This run uses the ASAP7 PDK with modified .lib files. The gates' delay, capacitance and power values were changed, so the results differ from those of the original ASAP7. The other PDK files (.lef, .gds, wire RC) are unchanged.

[src/rtl/if_fetch_unit_pkg.sv]
// Shared fetch-stage definitions: datapath width, reset vector, fetch FSM
// encoding and the word-alignment helper.
package if_fetch_unit_pkg;

    localparam int unsigned XLEN = 32;
    localparam logic [XLEN-1:0] RESET_PC = 32'h0000_3000;

    typedef enum logic [1:0] {
        FETCH = 2'd0,
        WAIT  = 2'd1,
        DROP  = 2'd2
    } fetch_state_e;

    function automatic logic [XLEN-1:0] word_align(input logic [XLEN-1:0] addr);
        return {addr[XLEN-1:2], 2'b00};
    endfunction

endpackage

[src/rtl/if_skid_buf.sv]
// One-entry holding register for an instruction/PC pair that arrived while
// the IF/ID register was stalled and already occupied.
module if_skid_buf
    import if_fetch_unit_pkg::*;
(
    input  logic            clk,
    input  logic            reset,
    input  logic            load,
    input  logic            drain,
    input  logic            flush,
    input  logic [XLEN-1:0] load_instr,
    input  logic [XLEN-1:0] load_pc,
    output logic            skid_valid,
    output logic [XLEN-1:0] skid_instr,
    output logic [XLEN-1:0] skid_pc
);

    logic            valid_r;
    logic [XLEN-1:0] instr_r;
    logic [XLEN-1:0] pc_r;

    // Entry update: flush wins over load, load wins over drain.
    always_ff @(posedge clk) begin
        if (reset) begin
            valid_r <= 1'b0;
            instr_r <= 32'd0;
            pc_r    <= 32'd0;
        end else if (flush) begin
            valid_r <= 1'b0;
        end else if (load) begin
            valid_r <= 1'b1;
            instr_r <= load_instr;
            pc_r    <= load_pc;
        end else if (drain) begin
            valid_r <= 1'b0;
        end
    end

    assign skid_valid = valid_r;
    assign skid_instr = instr_r;
    assign skid_pc    = pc_r;

endmodule

[src/rtl/if_fetch_unit.sv]
// Instruction-fetch stage: owns the PC, runs a single-outstanding request/ack
// handshake to instruction memory and feeds the IF/ID pipeline register.
module if_fetch_unit
    import if_fetch_unit_pkg::*;
(
    input  logic            clk,
    input  logic            reset,
    input  logic            redirect_valid,
    input  logic [XLEN-1:0] redirect_pc,
    input  logic            stall,
    output logic            imem_req,
    output logic [XLEN-1:0] imem_addr,
    input  logic            imem_ack,
    input  logic [XLEN-1:0] imem_rdata,
    output logic [XLEN-1:0] fetch_pc,
    output logic            ifid_valid,
    output logic [XLEN-1:0] ifid_instr,
    output logic [XLEN-1:0] ifid_pc,
    output logic [XLEN-1:0] ifid_pc4
);

    fetch_state_e    state_r;
    fetch_state_e    state_nxt_s;
    logic [XLEN-1:0] pc_r;
    logic [XLEN-1:0] pc_nxt_s;

    logic            ifid_valid_r;
    logic [XLEN-1:0] ifid_instr_r;
    logic [XLEN-1:0] ifid_pc_r;
    logic [XLEN-1:0] ifid_pc4_r;

    logic            skid_valid_s;
    logic [XLEN-1:0] skid_instr_s;
    logic [XLEN-1:0] skid_pc_s;

    logic            outstanding_s;
    logic            ack_live_s;
    logic            ifid_accept_s;
    logic            skid_load_s;
    logic            skid_drain_s;
    logic            req_s;

    // A redirect in the ack cycle turns that ack into a discard.
    assign outstanding_s = (state_r == WAIT) || (state_r == DROP);
    assign ack_live_s    = (state_r == WAIT) && imem_ack && !redirect_valid;
    assign ifid_accept_s = !stall || !ifid_valid_r;
    assign skid_load_s   = ack_live_s && !ifid_accept_s;
    assign skid_drain_s  = !stall && skid_valid_s;
    assign req_s         = !reset && !redirect_valid && (state_r == FETCH) && !skid_valid_s;

    assign imem_req   = req_s;
    assign imem_addr  = req_s ? word_align(pc_r) : {XLEN{1'b0}};
    assign fetch_pc   = pc_r;
    assign ifid_valid = ifid_valid_r;
    assign ifid_instr = ifid_instr_r;
    assign ifid_pc    = ifid_pc_r;
    assign ifid_pc4   = ifid_pc4_r;

    // Next fetch state and PC; redirect overrides the handshake progress.
    always_comb begin
        state_nxt_s = state_r;
        pc_nxt_s    = pc_r;
        if (redirect_valid) begin
            pc_nxt_s = word_align(redirect_pc);
            if (outstanding_s && !imem_ack) begin
                state_nxt_s = DROP;
            end else begin
                state_nxt_s = FETCH;
            end
        end else begin
            case (state_r)
                FETCH: begin
                    if (!skid_valid_s) begin
                        state_nxt_s = WAIT;
                    end else begin
                        state_nxt_s = FETCH;
                    end
                end
                WAIT: begin
                    if (imem_ack) begin
                        state_nxt_s = FETCH;
                        pc_nxt_s    = pc_r + 32'd4;
                    end else begin
                        state_nxt_s = WAIT;
                    end
                end
                DROP: begin
                    if (imem_ack) begin
                        state_nxt_s = FETCH;
                    end else begin
                        state_nxt_s = DROP;
                    end
                end
                default: state_nxt_s = FETCH;
            endcase
        end
    end

    // FSM and PC registers.
    always_ff @(posedge clk) begin
        if (reset) begin
            state_r <= FETCH;
            pc_r    <= RESET_PC;
        end else begin
            state_r <= state_nxt_s;
            pc_r    <= pc_nxt_s;
        end
    end

    // IF/ID register: skid entry drains before a fresh ack; a bubble fills even under stall.
    always_ff @(posedge clk) begin
        if (reset) begin
            ifid_valid_r <= 1'b0;
            ifid_instr_r <= 32'd0;
            ifid_pc_r    <= 32'd0;
            ifid_pc4_r   <= 32'd0;
        end else if (redirect_valid) begin
            ifid_valid_r <= 1'b0;
        end else if (!stall) begin
            if (skid_valid_s) begin
                ifid_valid_r <= 1'b1;
                ifid_instr_r <= skid_instr_s;
                ifid_pc_r    <= skid_pc_s;
                ifid_pc4_r   <= skid_pc_s + 32'd4;
            end else if (ack_live_s) begin
                ifid_valid_r <= 1'b1;
                ifid_instr_r <= imem_rdata;
                ifid_pc_r    <= pc_r;
                ifid_pc4_r   <= pc_r + 32'd4;
            end else begin
                ifid_valid_r <= 1'b0;
            end
        end else if (ack_live_s && !ifid_valid_r) begin
            ifid_valid_r <= 1'b1;
            ifid_instr_r <= imem_rdata;
            ifid_pc_r    <= pc_r;
            ifid_pc4_r   <= pc_r + 32'd4;
        end
    end

    if_skid_buf u_skid (
        .clk        (clk),
        .reset      (reset),
        .load       (skid_load_s),
        .drain      (skid_drain_s),
        .flush      (redirect_valid),
        .load_instr (imem_rdata),
        .load_pc    (pc_r),
        .skid_valid (skid_valid_s),
        .skid_instr (skid_instr_s),
        .skid_pc    (skid_pc_s)
    );

endmodule

[config.mk]
export PLATFORM = asap7
export DESIGN_NAME = if_fetch_unit
export DESIGN_NICKNAME = d
export VERILOG_FILES = /design/src/rtl/if_fetch_unit_pkg.sv /design/src/rtl/if_skid_buf.sv /design/src/rtl/if_fetch_unit.sv
export SDC_FILE = /design/constraint.sdc
export NUM_CORES = 1
export LEC_CHECK = 0
export ABC_CLOCK_PERIOD_IN_PS = 354
export BC_NLDM_LIB_FILES = /design/modified/asap7sc7p5t_AO_RVT_FF_nldm_211120.lib /design/modified/asap7sc7p5t_INVBUF_RVT_FF_nldm_220122.lib /design/modified/asap7sc7p5t_OA_RVT_FF_nldm_211120.lib /design/modified/asap7sc7p5t_SIMPLE_RVT_FF_nldm_211120.lib /design/modified/asap7sc7p5t_SEQ_RVT_FF_nldm_220123.lib
export BUFFER_PORTS_ARGS = -buffer_cell BUFx2_ASAP7_75t_R
export CORE_MARGIN = 1.2
export CORE_UTILIZATION = 45
export CORNER = BC
export CTS_CLUSTER_DIAMETER = 25
export DETAILED_ROUTE_END_ITERATION = 7
export HOLD_SLACK_MARGIN = 6.0
export PLACE_DENSITY = 0.73
export SYNTH_ARGS = -nofsm -noshare
export SYNTH_HDL_FRONTEND = slang
export SYNTH_SLANG_ARGS = --single-unit
[constraint.sdc]
# times in ps, capacitances in fF
create_clock -name clk -period 354 [get_ports clk]
set_clock_uncertainty 5 [all_clocks]
set_input_delay 106.2 -clock clk [delete_from_list [all_inputs] [get_ports clk]]
set_output_delay 106.2 -clock clk [all_outputs]
set_load 2 [all_outputs]
[asap7_excerpts/config.mk]
# From asap7/config.mk (excerpt)
# The design's config.mk overrides what is set with ?=.
export DONT_USE_CELLS          = *x1p*_ASAP7* *xp*_ASAP7*
export DONT_USE_CELLS          += SDF* ICG*
export PLACE_DENSITY ?= 0.60
export MIN_ROUTING_LAYER       ?= M2
export MIN_CLK_ROUTING_LAYER   ?= M4
export MAX_ROUTING_LAYER       ?= M7
[asap7_excerpts/tech.lef]
# From asap7/lef/asap7_tech_1x_201209.lef (excerpt)
LAYER M1
  TYPE ROUTING ;
  DIRECTION VERTICAL ;
  PITCH 0.036 ;
  WIDTH 0.018 ;
END M1
LAYER M2
  TYPE ROUTING ;
  DIRECTION HORIZONTAL ;
  WIDTH 0.018 ;
  PITCH 0.045 0.036 ;
END M2
LAYER M3
  TYPE ROUTING ;
  DIRECTION VERTICAL ;
  PITCH 0.036 ;
  WIDTH 0.018 ;
END M3
LAYER M4
  TYPE ROUTING ;
  DIRECTION HORIZONTAL ;
  PITCH 0.048 ;
  WIDTH 0.024 ;
END M4
LAYER M5
  TYPE ROUTING ;
  DIRECTION VERTICAL ;
  PITCH 0.048 ;
  WIDTH 0.024 ;
END M5
LAYER M6
  TYPE ROUTING ;
  DIRECTION HORIZONTAL ;
  PITCH 0.064 ;
  WIDTH 0.032 ;
END M6
LAYER M7
  TYPE ROUTING ;
  DIRECTION VERTICAL ;
  PITCH 0.064 ;
  WIDTH 0.032 ;
  TYPE ROUTING ;
  DIRECTION VERTICAL ;
END M7
# From asap7/lef/asap7sc7p5t_28_R_1x_220121a.lef (excerpt)
SITE asap7sc7p5t
  CLASS CORE ;
  SIZE 0.054 BY 0.270 ;
END asap7sc7p5t
[asap7_excerpts/setRC.tcl]
# From asap7/setRC.tcl (excerpt)
# Resistance in kohm and capacitance in fF, per um of wire. Final timing uses extracted values instead.
set_layer_rc -layer M2 -resistance 4.62311E-02 -capacitance 1.84542E-01
set_layer_rc -layer M3 -resistance 3.63251E-02 -capacitance 1.53955E-01
set_layer_rc -layer M4 -resistance 2.03083E-02 -capacitance 1.89434E-01
set_layer_rc -layer M5 -resistance 1.93005E-02 -capacitance 1.71593E-01
set_layer_rc -layer M6 -resistance 1.18619E-02 -capacitance 1.76146E-01
set_layer_rc -layer M7 -resistance 1.25311E-02 -capacitance 1.47030E-01
set_wire_rc -signal -resistance 3.23151E-02 -capacitance 1.73323E-01
set_wire_rc -clock -resistance 5.13971E-02 -capacitance 1.44549E-01
[asap7_excerpts/modified/cells.lib]
/* Modified .lib (not the original ASAP7 values) */
/* An excerpt, not the whole library; the values are the modified ones that the flow read. Cells:
   for some kinds of gate, the type with the most instances after synthesis of run 1. Some cells of
   the worst setup path after layout of run 1 are included. Delay tables are given for some arcs of
   that path, cut to the rows and columns near its slews and loads. The other tables are samples,
   cut to their first index points. All files have the units and conditions of the first. Everything
   else is left out. */
/* /design/modified/asap7sc7p5t_AO_RVT_FF_nldm_211120.lib (modified) */
library (asap7sc7p5t_AO_RVT_FF_nldm_211120) {
  delay_model : table_lookup;
  capacitive_load_unit (1,ff);
  leakage_power_unit : "1pW";
  time_unit : "1ps";
  voltage_unit : "1V";
  input_threshold_pct_fall : 50;
  input_threshold_pct_rise : 50;
  nom_voltage : 0.77;
  output_threshold_pct_fall : 50;
  output_threshold_pct_rise : 50;
  slew_lower_threshold_pct_fall : 10;
  slew_lower_threshold_pct_rise : 10;
  slew_upper_threshold_pct_fall : 90;
  slew_upper_threshold_pct_rise : 90;
  lu_table_template (delay_template_7x7_x1) {
    variable_1 : input_net_transition;
    variable_2 : total_output_net_capacitance;
  }
  cell (AOI211x1_ASAP7_75t_R) {
    area : 0.17496;
    leakage_power () {
      value : 59.2889;
    }
    pin (Y) {
      direction : output;
      function : "(!A1 * !B * !C) + (!A2 * !B * !C)";
      max_capacitance : 46.08;
      timing () {
        related_pin : "A1";
        timing_sense : negative_unate;
        timing_type : combinational;
        cell_rise (delay_template_7x7_x1) {
          index_1 ("5, 10");
          index_2 ("0.72, 1.44");
          values ( \
            "5.87226, 7.55308", \
            "6.51321, 8.20175" \
          );
        }
      }
    }
    pin (A1) {
      direction : input;
      capacitance : 0.860824;
    }
    pin (A2) {
      direction : input;
      capacitance : 0.93718;
    }
    pin (B) {
      direction : input;
      capacitance : 0.916569;
    }
    pin (C) {
      direction : input;
      capacitance : 0.996099;
    }
  }
}
/* /design/modified/asap7sc7p5t_INVBUF_RVT_FF_nldm_220122.lib (modified) */
library (asap7sc7p5t_INVBUF_RVT_FF_nldm_211120) {
  lu_table_template (delay_template_7x7_x1) {
    variable_1 : input_net_transition;
    variable_2 : total_output_net_capacitance;
  }
  power_lut_template (power_template_7x7_x1) {
    variable_1 : input_transition_time;
    variable_2 : total_output_net_capacitance;
  }
  cell (BUFx2_ASAP7_75t_R) {
    area : 0.0729;
    leakage_power () {
      value : 121.77;
    }
    pin (Y) {
      direction : output;
      function : "A";
      max_capacitance : 92.16;
      timing () {
        related_pin : "A";
        timing_sense : positive_unate;
        timing_type : combinational;
        cell_rise (delay_template_7x7_x1) {
          index_1 ("5, 10");
          index_2 ("1.44, 2.88, 5.76");
          values ( \
            "8.08479, 9.54185, 12.1255", \
            "9.05625, 10.5096, 13.0949" \
          );
        }
      }
      internal_power () {
        related_pin : "A";
        rise_power (power_template_7x7_x1) {
          index_1 ("5, 10");
          index_2 ("1.44, 2.88");
          values ( \
            "0.281634, 0.294486", \
            "0.273204, 0.284395" \
          );
        }
      }
    }
    pin (A) {
      direction : input;
      capacitance : 0.594353;
    }
  }
  cell (BUFx3_ASAP7_75t_R) {
    area : 0.08748;
    pin (Y) {
      direction : output;
      function : "A";
      max_capacitance : 92.16;
      timing () {
        related_pin : "A";
        timing_sense : positive_unate;
        timing_type : combinational;
        cell_fall (delay_template_7x7_x1) {
          index_1 ("5, 10, 20");
          index_2 ("23.04, 46.08, 92.16");
          values ( \
            "19.1369, 30.4119, 52.9025", \
            "20.1599, 31.44, 53.9273", \
            "22.1073, 33.3755, 55.8719" \
          );
        }
      }
    }
    pin (A) {
      direction : input;
      capacitance : 0.714318;
    }
  }
  cell (INVx1_ASAP7_75t_R) {
    area : 0.04374;
    leakage_power () {
      value : 40.7702;
    }
    pin (Y) {
      direction : output;
      function : "!A";
      max_capacitance : 46.08;
      timing () {
        related_pin : "A";
        timing_sense : negative_unate;
        timing_type : combinational;
        cell_rise (delay_template_7x7_x1) {
          index_1 ("20, 40");
          index_2 ("0.72, 1.44");
          values ( \
            "5.55926, 7.39494", \
            "7.41286, 9.84717" \
          );
        }
      }
    }
    pin (A) {
      direction : input;
      capacitance : 0.813622;
    }
  }
}
/* /design/modified/asap7sc7p5t_OA_RVT_FF_nldm_211120.lib (modified) */
library (asap7sc7p5t_OA_RVT_FF_nldm_211120) {
  lu_table_template (delay_template_7x7_x1) {
    variable_1 : input_net_transition;
    variable_2 : total_output_net_capacitance;
  }
  power_lut_template (power_template_7x7_x1) {
    variable_1 : input_transition_time;
    variable_2 : total_output_net_capacitance;
  }
  cell (OA211x2_ASAP7_75t_R) {
    area : 0.11664;
    leakage_power () {
      value : 190.075;
    }
    pin (Y) {
      direction : output;
      function : "(A1 * B * C) + (A2 * B * C)";
      max_capacitance : 92.16;
      timing () {
        related_pin : "A1";
        timing_sense : positive_unate;
        timing_type : combinational;
        cell_rise (delay_template_7x7_x1) {
          index_1 ("5, 10, 20");
          index_2 ("1.44, 2.88");
          values ( \
            "16.2616, 18.6845", \
            "17.4541, 19.7967", \
            "19.7502, 22.1496" \
          );
        }
      }
      internal_power () {
        related_pin : "C";
        when : "(!A1 * A2 * B)";
        rise_power (power_template_7x7_x1) {
          index_1 ("5, 10");
          index_2 ("1.44, 2.88");
          values ( \
            "0.295083, 0.302797", \
            "0.292346, 0.299799" \
          );
        }
      }
    }
    pin (A1) {
      direction : input;
      capacitance : 0.422109;
    }
    pin (A2) {
      direction : input;
      capacitance : 0.444927;
    }
    pin (B) {
      direction : input;
      capacitance : 0.340873;
    }
    pin (C) {
      direction : input;
      capacitance : 0.348864;
    }
  }
}
/* /design/modified/asap7sc7p5t_SIMPLE_RVT_FF_nldm_211120.lib (modified) */
library (asap7sc7p5t_SIMPLE_RVT_FF_nldm_250407) {
  lu_table_template (delay_template_7x7) {
    variable_1 : input_net_transition;
    variable_2 : total_output_net_capacitance;
  }
  cell (AND2x2_ASAP7_75t_R) {
    area : 0.08748;
    cell_leakage_power : 96.8729;
    leakage_power () {
      value : 96.8729;
    }
    pin (Y) {
      direction : output;
      function : "(A * B)";
      max_capacitance : 92.16;
      timing () {
        related_pin : "A";
        timing_sense : positive_unate;
        timing_type : combinational;
        cell_rise (delay_template_7x7) {
          index_1 ("5, 10, 20");
          index_2 ("1.44, 2.88, 5.76");
          values ( \
            "9.08908, 10.6454, 13.3301", \
            "9.69575, 11.2506, 13.9317", \
            "10.7785, 12.3415, 15.0306" \
          );
        }
      }
    }
    pin (A) {
      direction : input;
      capacitance : 0.446766;
    }
    pin (B) {
      direction : input;
      capacitance : 0.455839;
    }
  }
  cell (NAND2x1_ASAP7_75t_R) {
    area : 0.08748;
    cell_leakage_power : 63.5298;
    leakage_power () {
      value : 63.5298;
    }
    pin (Y) {
      direction : output;
      function : "(!A) + (!B)";
      max_capacitance : 46.08;
      timing () {
        related_pin : "A";
        timing_sense : negative_unate;
        timing_type : combinational;
        cell_rise (delay_template_7x7) {
          index_1 ("5, 10");
          index_2 ("0.72, 1.44");
          values ( \
            "3.87747, 4.8786", \
            "4.69699, 5.7041" \
          );
        }
      }
    }
    pin (A) {
      direction : input;
      capacitance : 1.17609;
    }
    pin (B) {
      direction : input;
      capacitance : 1.1778;
    }
  }
  cell (NOR2x1_ASAP7_75t_R) {
    area : 0.08748;
    cell_leakage_power : 50.0015;
    leakage_power () {
      value : 50.0015;
    }
    pin (Y) {
      direction : output;
      function : "(!A * !B)";
      max_capacitance : 46.08;
      timing () {
        related_pin : "A";
        timing_sense : negative_unate;
        timing_type : combinational;
        cell_rise (delay_template_7x7) {
          index_1 ("5, 10, 20");
          index_2 ("0.72, 1.44");
          values ( \
            "3.70679, 4.73882", \
            "4.37261, 5.43758", \
            "5.2304, 6.50014" \
          );
        }
      }
    }
    pin (A) {
      direction : input;
      capacitance : 1.13302;
    }
    pin (B) {
      direction : input;
      capacitance : 1.14836;
    }
  }
  cell (OR3x1_ASAP7_75t_R) {
    area : 0.08748;
    cell_leakage_power : 76.447;
    leakage_power () {
      value : 76.447;
    }
    pin (Y) {
      direction : output;
      function : "(A) + (B) + (C)";
      max_capacitance : 46.08;
    }
    pin (A) {
      direction : input;
      capacitance : 0.516419;
    }
    pin (B) {
      direction : input;
      capacitance : 0.484418;
    }
    pin (C) {
      direction : input;
      capacitance : 0.510552;
    }
  }
  cell (OR4x1_ASAP7_75t_R) {
    area : 0.10206;
    pin (Y) {
      direction : output;
      function : "(A) + (B) + (C) + (D)";
      max_capacitance : 46.08;
      timing () {
        related_pin : "D";
        timing_sense : positive_unate;
        timing_type : combinational;
        cell_fall (delay_template_7x7) {
          index_1 ("10, 20");
          index_2 ("0.72, 1.44, 2.88, 5.76");
          values ( \
            "17.0771, 18.9462, 22.0025, 27.1524", \
            "18.0561, 19.9304, 22.9865, 28.1271" \
          );
        }
      }
    }
    pin (A) {
      direction : input;
      capacitance : 0.518975;
    }
    pin (B) {
      direction : input;
      capacitance : 0.48478;
    }
    pin (C) {
      direction : input;
      capacitance : 0.483744;
    }
    pin (D) {
      direction : input;
      capacitance : 0.49805;
    }
  }
  cell (TIELOx1_ASAP7_75t_R) {
    area : 0.04374;
    cell_leakage_power : 1.33714;
    leakage_power () {
      value : 1.33714;
    }
    pin (L) {
      direction : output;
      function : "0";
    }
  }
  cell (XNOR2x2_ASAP7_75t_R) {
    area : 0.16038;
    cell_leakage_power : 177.52;
    leakage_power () {
      value : 177.52;
    }
    pin (Y) {
      direction : output;
      function : "(A * B) + (!A * !B)";
      max_capacitance : 92.16;
      timing () {
        related_pin : "A";
        timing_sense : non_unate;
        timing_type : combinational;
        cell_rise (delay_template_7x7) {
          index_1 ("5, 10, 20");
          index_2 ("1.44, 2.88, 5.76");
          values ( \
            "18.2471, 20.2424, 23.8247", \
            "19.2638, 21.2639, 24.8426", \
            "21.0434, 23.0409, 26.6288" \
          );
        }
      }
    }
    pin (A) {
      direction : input;
      capacitance : 1.14717;
    }
    pin (B) {
      direction : input;
      capacitance : 1.0752;
    }
  }
}
/* /design/modified/asap7sc7p5t_SEQ_RVT_FF_nldm_220123.lib (modified) */
library (asap7sc7p5t_SEQ_RVT_FF_nldm_220123) {
  lu_table_template (delay_template_7x7) {
    variable_1 : input_net_transition;
    variable_2 : total_output_net_capacitance;
  }
  power_lut_template (passive_power_template_7x1) {
    variable_1 : input_transition_time;
  }
  cell (DFFHQNx1_ASAP7_75t_R) {
    area : 0.2916;
    leakage_power () {
      value : 241.117;
    }
    pin (QN) {
      direction : output;
      function : "IQN";
      max_capacitance : 46.08;
      timing () {
        related_pin : "CLK";
        timing_sense : non_unate;
        timing_type : rising_edge;
        cell_rise (delay_template_7x7) {
          index_1 ("5, 10, 20");
          index_2 ("0.72, 1.44");
          values ( \
            "18.2276, 20.0265", \
            "19.077, 20.8544", \
            "20.4615, 22.2615" \
          );
        }
      }
    }
    pin (CLK) {
      direction : input;
      capacitance : 0.495909;
      internal_power () {
        when : "(!D * !QN)";
        fall_power (passive_power_template_7x1) {
          index_1 ("5, 10, 20");
          values ( \
            "0.627747, 0.62268, 0.61817" \
          );
        }
      }
    }
    pin (D) {
      direction : input;
      capacitance : 0.590282;
    }
    ff (IQN,IQNN) {
      clocked_on : "CLK";
      next_state : "!D";
    }
  }
}
(results with the modified .lib)
* The excerpt's cells in the synthesized netlist of run 1
Instances and area:
- DFFHQNx1 | number 188, area of all instances 54.821 µm²
- BUFx2 | number 180, area of all instances 13.122 µm²
- OA211x2 | number 155, area of all instances 18.079 µm²
- INVx1 | number 136, area of all instances 5.949 µm²
- NAND2x1 | number 132, area of all instances 11.547 µm²
- AOI211x1 | number 68, area of all instances 11.897 µm²
- OR3x1 | number 52, area of all instances 4.549 µm²
- NOR2x1 | number 44, area of all instances 3.849 µm²
- XNOR2x2 | number 28, area of all instances 4.491 µm²
- OR4x1 | number 22, area of all instances 2.245 µm²
- AND2x2 | number 21, area of all instances 1.837 µm²
- BUFx3 | number 8, area of all instances 0.700 µm²
- TIELOx1 | number 1, area of all instances 0.044 µm²
- types not in the excerpt (22) | number 180, area of all instances 19.829 µm²
- all cells | number 1215, area of all instances 152.959 µm²

* Worst setup path after layout of run 1, arc by arc
Extracted parasitics: loads include the wires, and delays are computed at the effective capacitance, not at the whole load.
Launch: path type input port to output port, arrival at the input port 106.2 ps
Arc by arc:
- BUFx2 | timing arc A -> Y, transitions fall -> fall, wire delay to the input 0.1 ps, input transition 0.2 ps, fanout 2, output load 2.00 fF, cell delay 7.9 ps, arrival at the output 114.2 ps
- OR2x2 | timing arc B -> Y, transitions fall -> fall, wire delay to the input 0.1 ps, input transition 5.4 ps, fanout 4, output load 4.47 fF, cell delay 13.0 ps, arrival at the output 127.3 ps
- OR4x1 | timing arc D -> Y, transitions fall -> fall, wire delay to the input 1.3 ps, input transition 11.9 ps, fanout 2, output load 1.57 fF, cell delay 19.4 ps, arrival at the output 148.0 ps
- BUFx3 | timing arc A -> Y, transitions fall -> fall, wire delay to the input 0.1 ps, input transition 9.4 ps, fanout 18, output load 24.50 fF, cell delay 17.3 ps, arrival at the output 165.4 ps
- INVx1 | timing arc A -> Y, transitions fall -> rise, wire delay to the input 5.6 ps, input transition 35.0 ps, fanout 1, output load 0.62 fF, cell delay 6.6 ps, arrival at the output 177.6 ps
- BUFx2 | timing arc A -> Y, transitions rise -> rise, wire delay to the input 0.0 ps, input transition 7.7 ps, fanout 1, output load 2.15 fF, cell delay 9.2 ps, arrival at the output 186.9 ps
End of the path: arrival time 187.1 ps, data required time 242.8 ps, path slack 55.7 ps

(results with the modified .lib)
==> out/results.ini, run 1 <==
[status]
run_status = completed

[place]
dpl_worst_slack_ps = 56.2
portBuffers = 220
place_inst = 1404
dp_hpwl_mm = 2.42
routabilityCongestion = 0.575
place_area_um2 = 161

[floorplan]
start_util_pct = 46.1
die_h_um = 20.8
dieArea_um2 = 434
io_pins = 231
die-width_um = 20.8
rows = 67
coreArea_um2 = 332

[critical_path]
crit_type = input port to output pin
crit_path_end_kind = output pin
cp.arrival_ps = 187
cp-start-kind = input port
reg2reg_to = ifid_instr[17]
worstReg2RegStart = u_skid.skid_valid
reg2regPathDepth = 4
critPathCapture = imem_req
required_ps = 243
crit_start = reset
worst-path-max-fanout = 18
r2r_slack_ps = 113

[clocking]
cts_setup_buffers = 0
htree_levels = 4
cts_tree = built
ctsHoldBuffers = 0
clkLatencyLatePin_ps = 41
cts_root_buf = BUFx4
post_cts_resized = 0
clock-sinks = 188
clk_pin_slew_worst_paths_ps = 8
ctsLongestPathBuffers = 2
numCtsBuffers = 17

[synthesis]
synth_area_um2 = 153
avgSynthCellArea_um2 = 0.126
synth_seq_area_share_pct = 35.8
synth-seq-cells = 188
yosysUniqueCellTypes = 35
synth_warnings = 1
syn_inst = 1215

[drt]
wirelength_mm = 3.60
drcViolationCount = 0
vias = 11153
ant_nets = 0
drt-wirelength-per-cell_um = 2.50
drt_iter0_markers = 206
via_per_inst = 7.77
drt-pass1-iter-count = 4

[power]
power_density_nw_per_um2 = 9900
power_frac_comb_pct = 11.7
intPower_uw = 1190
ir_worst_vdd_mv = 4.27
seqPwrFrac_pct = 44.7
p_clk_share_pct = 43.6
power_uw = 1640
p_leak_uw = 0.145
swShare_pct = 27.4
switchingPower_uw = 449

[finish]
area_growth_pct = 8.39
diodes = 0
final_nets = 1358
drive_gt1_share_pct = 42.4
final_cell_count_no_fill = 1436
fin_area_um2 = 166

[global_routing]
grt_max_degree = 133
grt_pass1_wl_mm = 5.44
grt_remaining_overflow = 0
grt_pass1_vias = 10179
grtUsageTotal_pct = 9.76

[timing]
tightest_slew_ps = 310
period_share_pct = 84.3
slew_viol_final = 0
hold_viol_final = 0
setup_tns_ps = 0
rsz0062_at_grt = false
setup_viol = 0
fin_ws_ps = 55.7
fmax_mhz = 3350
fin_crit_ps = 298
relSlewSlack_pct = 3.01

[hold_path]
hold_path_class = register to register

[flow_run]
max_cap_violations = 0

[power groups by stage]
stage                     Clock, uW  Combinational (uW)  Sequential (uW)
after floorplan                   0                 144              746
after global placement            0                 192              752
after detailed placement          0                 193              752
after CTS                       722                 193              736
after global routing            742                 201              734
final                           715                 192              734
[cell usage in the layout, fill, tap and decap left out, types with 5 or more instances in the layout]
master	count
AND2x2	21
AND3x1	12
AO21x1	32
AO32x1	8
AOI211x1	68
AOI21x1	5
BUFx10	17
BUFx2	220
BUFx3	13
DFFHQNx1	188
INVx1	136
NAND2x1	132
NOR2x1	44
OA211x2	155
OA21x2	46
OAI21x1	20
OR2x2	19
OR3x1	51
OR4x1	22
OR5x1	5
TIELOx1	8
XNOR2x2	28
XOR2x2	8
[routing by layer]
metal  vias up  routed length, um  track usage [%]
M2        6075               1410             22.7
M7           -                  0                0
M3         727               1700             19.4
M4         146                364             3.25
M1        4205                  -                -
M6           0                  0                0
M5           0                112             2.10
[logic make-up (layout without fill, tap and decap cells)]
family                 count (synthesis)  after routing  share of synthesized area [%]
AO/OA/AOI/OAI                        348            348                           28.5
XOR/XNOR                              39             39                           4.12
buffers and inverters                326            406                           13.1
flip-flops                           188            188                           35.8
other                                  1              8                         0.0286
AND/OR/NAND/NOR                      313            313                           18.4
[cell type report]
| class | instances | area, um^2 |
|---|---|---|
| clock buffers | 18 | 3.54 |
| tie cells | 8 | 0.350 |
| inverters | 136 | 5.95 |
| fillers | 1696 | 166 |
| repair buffers | 238 | 18.0 |
| well taps | 134 | 3.91 |
| flip-flops and latches | 188 | 54.8 |
| multi-input cells | 700 | 78.1 |
| clock inverters | 14 | 1.20 |
[Yosys cell counts]
| cell | instances | area, um^2 |
|---|---|---|
| OR4x1 | 22 | 2.25 |
| NOR2x1 | 44 | 3.85 |
| AND2x2 | 21 | 1.84 |
| OA22x2 | 1 | 0.146 |
| AOI221x1 | 4 | 0.816 |
| OAI22x1 | 1 | 0.146 |
| OAI21x1 | 20 | 2.33 |
| AO32x1 | 8 | 0.933 |
| DFFHQNx1 | 188 | 54.8 |
| AOI22x1 | 2 | 0.292 |
| OR5x1 | 5 | 0.583 |
| XNOR2x1 | 2 | 0.350 |
| AND3x1 | 12 | 1.05 |
| NAND2x1 | 132 | 11.5 |
| OR4x2 | 1 | 0.117 |
| OA21x2 | 46 | 4.69 |
| AO221x1 | 4 | 0.583 |
| OA211x2 | 155 | 18.1 |
| OR3x1 | 52 | 4.55 |
| INVx1 | 136 | 5.95 |
| AND4x1 | 2 | 0.204 |
| TIELOx1 | 1 | 0.0437 |
| BUFx2 | 180 | 13.1 |
| OA31x2 | 1 | 0.219 |
| BUFx3 | 8 | 0.700 |
| AOI211x1 | 68 | 11.9 |
| XOR2x2 | 8 | 1.28 |
| NAND3x1 | 2 | 0.321 |
| XOR2x1 | 1 | 0.175 |
| OR2x2 | 19 | 1.66 |
| NOR3x1 | 1 | 0.160 |
| XNOR2x2 | 28 | 4.49 |
| AOI21x1 | 5 | 0.583 |
| BUFx6f | 2 | 0.292 |
| AO21x1 | 33 | 2.89 |
[worst min path at each step]
stage | startpoint | end | slack [ps] | depth (start not counted)
3_3_place_gp | ifid_instr[25] | ifid_instr[25] | 17 | 1
2_1_floorplan | ifid_pc[31] | ifid_pc[31] | 16 | 1
5_1_grt | ifid_pc4[3] | ifid_pc4[3] | 17 | 1
6_report | ifid_instr[9] | ifid_instr[9] | 17 | 1
4_1_cts | ifid_instr[9] | ifid_instr[9] | 17 | 1
3_5_place_dp | ifid_instr[0] | ifid_instr[0] | 17 | 1
[registers in the layout (all words and copies together), names as in the netlist]
signal             flops
ifid_valid             1
ifid_pc4              30
u_skid.skid_valid      1
ifid_pc               30
state_r                2
ifid_instr            32
u_skid.skid_pc        30
fetch_pc              30
u_skid.skid_instr     32
[critical path, cell delays in order]
cell   delay, ps
BUFx2          8
OR2x2         13
OR4x1         19
BUFx3         17
INVx1          7
BUFx2          9
[per-stage QoR]
| stage | utilization, % | hold slack (ps) |
|---|---|---|
| 6_report | 49.9 | 16.7 |
| 5_1_grt | 49.9 | 17.5 |
| 4_1_cts | 49.9 | 16.9 |
| 3_5_place_dp | 48.5 | 16.6 |
| 3_3_place_gp | 48.4 | 16.6 |
| 2_1_floorplan | - | 16.0 |
Power figures use the tool's default switching activity.
==> inputs of run 2 (changes only) <==
ABC_CLOCK_PERIOD_IN_PS = 310   (was 354)
clock period = 310 ps   (was 354 ps; I/O delays follow)
(results with the modified .lib)
==> run 2 against run 1 <==
Against the previous run:
- sequential power rose by 14%
- cell count rose by 0.28%
- hold slack hardly changed
- global-route usage barely moved
- routed wire length decreased by 0.11%
- worst setup slack worse by 19 ps
- via count shrank 0.48%
- flip-flop and latch count is the same
- total power increased by 13%
- clock-buffer cell count increased by 4
- first-iteration DRC count is 17% higher
==> out/results.ini, run 2 (synthesis gave the netlist of run 1 again) <==
[clocking]
ctsHoldBuffers = 0  ; unchanged
clock-sinks = 188  ; unchanged
post_cts_resized = 0  ; unchanged
numCtsBuffers = 17  ; unchanged
cts_setup_buffers = 0  ; unchanged
clkLatencyLatePin_ps = 41  ; about the same
cts_tree = built  ; unchanged
htree_levels = 4  ; unchanged
ctsLongestPathBuffers = 2  ; unchanged
cts_root_buf = BUFx4  ; unchanged
clk_pin_slew_worst_paths_ps = 8  ; about the same

[finish]
diodes = 0  ; unchanged
fill_cells = 1644  ; was 1696
fin_area_um2 = 166  ; about the same
final_common_cell = BUFx2  ; unchanged
final_nets = 1363  ; was 1358
layout_common_cells = 223 x BUFx2, 188 x DFFHQNx1, 155 x OA211x2  ; was 220 x BUFx2, 188 x DFFHQNx1, 155 x OA211x2
drive_gt1_share_pct = 42.6  ; was 42.4%
area_growth_pct = 8.58  ; was 8.39%
finish.utilization_pct = 50.0  ; was 49.9%

[critical_path]
critPathSlowestCell = OR4x1  ; unchanged
crit_type = input port to output pin  ; unchanged
crit_family = buffers and inverters  ; unchanged
cp.arrival_ps = 175  ; was 187 ps
cp_num_buf_inv = 4  ; unchanged
crit_path_end_kind = output pin  ; unchanged
crit_chain = BUFx2 -> OR2x2 -> OR4x1 -> BUFx3 -> INVx1 -> BUFx2  ; unchanged
worst-path-max-fanout = 18  ; unchanged
cp-start-kind = input port  ; unchanged
required_ps = 212  ; was 243 ps
slowest_delay_ps = 20  ; was 19 ps
cpMostUsedCell = BUFx2  ; unchanged
r2r_slack_ps = 102  ; was 113 ps

[drt]
ant_nets = 0  ; unchanged
drt-pass1-iter-count = 4  ; unchanged
drcViolationCount = 0  ; unchanged
drt_iter0_markers = 240  ; was 206
via_per_inst = 7.71  ; was 7.77
drt-wirelength-per-cell_um = 2.49  ; was 2.50 um
wirelength_mm = 3.59  ; was 3.60 mm
vias = 11099  ; was 11153

[timing]
setup_viol = 0  ; unchanged
relSlewSlack_pct = 27.3  ; was 3.01%
fmax_mhz = 3660
setup_tns_ps = 0  ; unchanged
rsz0062_at_grt = false  ; unchanged
hold_viol_final = 0  ; unchanged
period_share_pct = 88.2
fin_crit_ps = 273
tightest_slew_ps = 232  ; was 310 ps
slew_viol_final = 0  ; unchanged

[status]
run_status = completed  ; unchanged

[power]
power_density_nw_per_um2 = 11200  ; was 9900 nW/um^2
power_uw = 1860  ; was 1640 uW
p_leak_uw = 0.146  ; was 0.145 uW
ir_worst_vdd_mv = 5.18  ; was 4.27 mV

[floorplan]
dieArea_um2 = 434  ; unchanged
start_util_pct = 46.1  ; unchanged
coreArea_um2 = 332  ; unchanged
rows = 67  ; unchanged
die_h_um = 20.8  ; unchanged
die-width_um = 20.8  ; unchanged
io_pins = 231  ; unchanged

[global_routing]
grt_pass1_vias = 10080  ; was 10179
grt_remaining_overflow = 0  ; unchanged
grt_max_degree = 89  ; was 133
grt_pass1_wl_mm = 5.46  ; was 5.44 mm
grtUsageTotal_pct = 9.80  ; was 9.76%

[flow_run]
max_cap_violations = 0  ; unchanged

[place]
place_area_um2 = 161  ; about the same
dp_hpwl_mm = 2.45  ; was 2.42 mm
routabilityCongestion = 0.573  ; was 0.575
portBuffers = 220  ; unchanged

[hold_path]
hold_path_class = register to register  ; unchanged

## run 2: power breakdown
part           internal (uW)  switching, uW  total (uW)
Clock                    451            348         800
Sequential               814           25.4         839
Combinational            115            106         221
## run 2: final timing paths
path | start | endpoint | cells after the start
max | reset | imem_req | 6
max reg2reg | u_skid.skid_valid | ifid_instr[24] | 4
min reg2reg | ifid_instr[18] | ifid_instr[18] | 1
min | ifid_instr[18] | ifid_instr[18] | 1
## run 2: metrics by stage
| step | std cells | setup WS (ps) | hold WS [ps] |
|---|---|---|---|
| 2_1_floorplan | 1222 | 44.2 | 16.0 |
| 3_3_place_gp | 1409 | 38.7 | 16.6 |
| 3_5_place_dp | 1409 | 38.1 | 16.6 |
| 4_1_cts | 1440 | 38.2 | 16.9 |
| 5_1_grt | 1440 | 35.1 | 17.2 |
| 6_report | 1440 | 36.6 | 16.7 |
## run 2: cell type report
| class | instances | area [um^2] | area share (%) |
|---|---|---|---|
| clock buffer | 22 | 3.94 | 2.37 |
| sequential | 188 | 54.8 | 33.0 |
| inverter | 136 | 5.95 | 3.58 |
| tie | 8 | 0.350 | 0.211 |
| clock inverter | 9 | 0.714 | 0.430 |
| multi-input combinational | 700 | 78.1 | 47.0 |
| tap | 134 | 3.91 | 2.35 |
| timing repair buffer | 243 | 18.3 | 11.0 |
## run 2: metal layers
metal	vias to the layer above	GRT usage [%]	wire (um)	part of all wire [%]
M7	-	0	0	0
M6	0	0	0	0
M5	0	2.60	133	3.7
M4	135	3.53	371	10
M3	703	19.1	1690	47
M2	6048	22.6	1400	39
M1	4213	-	-	-
==> inputs of run 3 (changes only) <==
ABC_AREA = 1   (was default)
(results with the modified .lib)
==> run 3 against run 2 <==
Against the previous run:
- design area up 8.2%
- global-route usage up 0.17 points
- sequential power down 0.5%
- fmax up 5.6%
- worst setup slack better by 14 ps
- die area up 5.5%
- total power up 2.3%
- critical path depth unchanged
- highest routed layer unchanged
- cell count up 15%
- critical endpoint is now imem_addr[27]
- flip-flop and latch count unchanged
- critical path type unchanged
==> out/results.ini, run 3 <==
[critical_path]
critPathSlowestCell = AND4x1  ; was OR4x1
slowest_delay_ps = 15  ; was 20 ps
cp.arrival_ps = 161  ; was 175 ps
required_ps = 212  ; about the same
crit_type = input port to output pin  ; unchanged
crit_path_end_kind = output pin  ; unchanged
cp_num_buf_inv = 3  ; was 4
worst-path-max-fanout = 14  ; was 18
crit_chain = BUFx2 -> NOR2x1 -> AND4x1 -> BUFx3 -> AND2x2 -> BUFx2  ; was BUFx2 -> OR2x2 -> OR4x1 -> BUFx3 -> INVx1 -> BUFx2
crit_family = simple AND/OR/NAND/NOR gates  ; was buffers and inverters
cpMostUsedCell = BUFx2  ; unchanged
cp-start-kind = input port  ; unchanged

[hold_path]
hold_path_class = register to register  ; unchanged

[synthesis]
synth_warnings = 1  ; unchanged
synth_most_common_cell = NAND2x1  ; was DFFHQNx1
synth.top_cell.area_share_pct = 33.7  ; was 35.8%
synth_area_leaders = DFFHQNx1 34%, NAND2x1 11%, AOI21x1 9.0%  ; was DFFHQNx1 36%, OA211x2 12%, BUFx2 8.6%
synth_area_um2 = 163  ; was 153 um^2
yosysTopAreaCell = DFFHQNx1  ; unchanged
async_reset_ff_share_pct = 0  ; unchanged
syn_inst = 1363  ; was 1215
synth-seq-cells = 188  ; unchanged
synth_top_flop_cell = DFFHQNx1  ; unchanged
yosysUniqueCellTypes = 34  ; was 35
synth_seq_area_share_pct = 33.7  ; was 35.8%
avgSynthCellArea_um2 = 0.119  ; was 0.126 um^2
synth_commonest_cells = 200 x NAND2x1, 188 x DFFHQNx1, 166 x INVx1, 129 x OA21x2, 125 x AOI21x1  ; was 188 x DFFHQNx1, 180 x BUFx2, 155 x OA211x2, 136 x INVx1, 132 x NAND2x1

[power]
ir_worst_vdd_mv = 4.87  ; was 5.18 mV
p_leak_uw = 0.149  ; was 0.146 uW
switchingPower_uw = 540  ; was 480 uW
power_frac_comb_pct = 13.1  ; was 11.9%
power_uw = 1900  ; was 1860 uW
power_density_nw_per_um2 = 10600  ; was 11200 nW/um^2
p_clk_share_pct = 43.0  ; about the same
swShare_pct = 28.4  ; was 25.8%
seqPwrFrac_pct = 43.9  ; was 45.1%
intPower_uw = 1360  ; was 1380 uW

[place]
dpl_worst_slack_ps = 38.7  ; was 38.1 ps
routabilityCongestion = 0.550  ; was 0.573
dp_hpwl_mm = 2.72  ; was 2.45 mm
portBuffers = 220  ; unchanged

[clocking]
cts_setup_buffers = 0  ; unchanged
ctsHoldBuffers = 0  ; unchanged
ctsLongestPathBuffers = 2  ; unchanged
cts_tree = built  ; unchanged
numCtsBuffers = 17  ; unchanged
clock-sinks = 188  ; unchanged
post_cts_resized = 0  ; unchanged
clk_pin_slew_worst_paths_ps = 11  ; was 8 ps
cts_root_buf = BUFx4  ; unchanged
htree_levels = 4  ; unchanged
clkLatencyLatePin_ps = 41  ; about the same

[timing]
slew_viol_final = 0  ; unchanged
setup_viol = 0  ; unchanged
tightest_slew_ps = 232  ; about the same
period_share_pct = 83.5  ; was 88.2%
rsz0062_at_grt = false  ; unchanged
fmax_mhz = 3860  ; was 3660 MHz
setup_tns_ps = 0  ; unchanged
fin_ws_ps = 51.1  ; was 36.6 ps
hold_viol_final = 0  ; unchanged
fin_crit_ps = 259  ; was 273 ps
relSlewSlack_pct = 27.5  ; was 27.3%

[finish]
fill_cells = 1871  ; was 1644
multi_input_comb_area_um2 = 89.8  ; was 78.1 um^2
final_nets = 1573  ; was 1363
diodes = 0  ; unchanged
layout_common_cells = 220 x BUFx2, 200 x NAND2x1, 188 x DFFHQNx1  ; was 223 x BUFx2, 188 x DFFHQNx1, 155 x OA211x2
final_common_cell = BUFx2  ; unchanged
area_growth_pct = 10.6  ; was 8.58%
drive_gt1_share_pct = 33.7  ; was 42.6%
seq_area_um2 = 54.8  ; unchanged

[floorplan]
io_pins = 231  ; unchanged
dieArea_um2 = 458  ; was 434 um^2
rows = 69  ; was 67
die-width_um = 21.4  ; was 20.8 um
die_h_um = 21.4  ; was 20.8 um
start_util_pct = 46.0  ; was 46.1%
coreArea_um2 = 353  ; was 332 um^2

[drt]
ant_nets = 0  ; unchanged
drt_iter0_markers = 176  ; was 240
vias = 11942  ; was 11099
drcViolationCount = 0  ; unchanged
wl_m2_mm = 1.49  ; was 1.40 mm
drt-pass1-iter-count = 4  ; unchanged
route.m3.wl_mm = 1.83  ; was 1.69 mm
dr_wl_m4_um = 374  ; was 371 um
wirelength_mm = 3.82  ; was 3.59 mm
drt-wirelength-per-cell_um = 2.31  ; was 2.49 um
via_per_inst = 7.22  ; was 7.71

[flow_run]
max_cap_violations = 0  ; unchanged

[global_routing]
grt_max_degree = 117  ; was 89
grtUsageTotal_pct = 9.96  ; was 9.80%
grt_pass1_vias = 10970  ; was 10080
grt_remaining_overflow = 0  ; unchanged
grt_pass1_wl_mm = 5.83  ; was 5.46 mm

[status]
run_status = completed  ; unchanged

## run 3: changes by cell type after synthesis, moves of 29 or more
cell / delta
INVx1: +30
OA211x2: -123
NAND2x1: +68
AOI211x1: -63
BUFx2: -80
AO21x1: +77
AOI21x1: +120
AND2x2: +29
OR3x1: -51
OA21x2: +83
NOR2x1: +56
## run 3: path summary, 6_finish.rpt
kind                           from  slack, ps       endpoint  depth (start not counted)
setup reg to reg  u_skid.skid_valid        141    ifid_pc[28]                          4
hold / removal          ifid_pc4[3]         15    ifid_pc4[3]                          1
setup / recovery              reset         51  imem_addr[27]                          6
hold reg to reg         ifid_pc4[3]         15    ifid_pc4[3]                          1
## run 3: worst reg2reg max path, delay by kind of cell, from the launching register on
kind / cells / stage delay [ps]
compound gates: 2 / 112
buf+inv: 1 / 13
flops: 1 / 25
simple gates: 1 / 9
## run 3: logic make-up (layout without fill, tap and decap cells)
family / count (synthesis) / in the layout / synth area share, %
DFF: 188 / 188 / 33.7
and+or+nand+nor: 421 / 421 / 24.5
xor gates and xnor gates: 12 / 12 / 1.18
AOI/OAI and AO/OA: 446 / 446 / 29.5
other: 1 / 8 / 0.0269
buffers and inverters: 295 / 442 / 11.0
## run 3: through the flow
| stage | util [%] | hold slack (ps) | std cells | cell area, um^2 |
|---|---|---|---|---|
| final | 50.9 | 14.7 | 1655 | 180 |
| after global routing | 50.9 | 14.9 | 1655 | 180 |
| after CTS | 50.8 | 14.6 | 1654 | 179 |
| after detailed placement | 49.4 | 14.3 | 1622 | 174 |
| after global placement | 49.4 | 14.2 | 1622 | 174 |
| after floorplan | - | 13.6 | 1370 | 163 |
## run 3: power by group through the flow
| stage | clock network, uW | registers [uW] | logic [uW] |
|---|---|---|---|
| finish | 819 | 835 | 249 |
| global route | 849 | 835 | 261 |
| CTS | 824 | 837 | 249 |
| detailed placement | 0 | 855 | 248 |
| global placement | 0 | 855 | 247 |
| floorplan | 0 | 853 | 182 |
## run 3: cell type report
type | count | area share (%)
clock buffer | 17 | 1.87
tap | 138 | 2.24
sequential | 188 | 30.5
inverter | 174 | 4.31
clock inverter | 15 | 0.884
timing repair buffer | 236 | 10.0
tie | 8 | 0.195
multi-input combinational | 879 | 50.0
## run 3: layer usage
layer	up-vias	GRT usage (%)	part of all wire [%]
M1	4664	-	-
M2	6491	22.5	39
M3	644	19.8	48
M4	143	3.53	9.8
M5	0	2.64	3.5
M6	0	0	0
M7	-	0	0
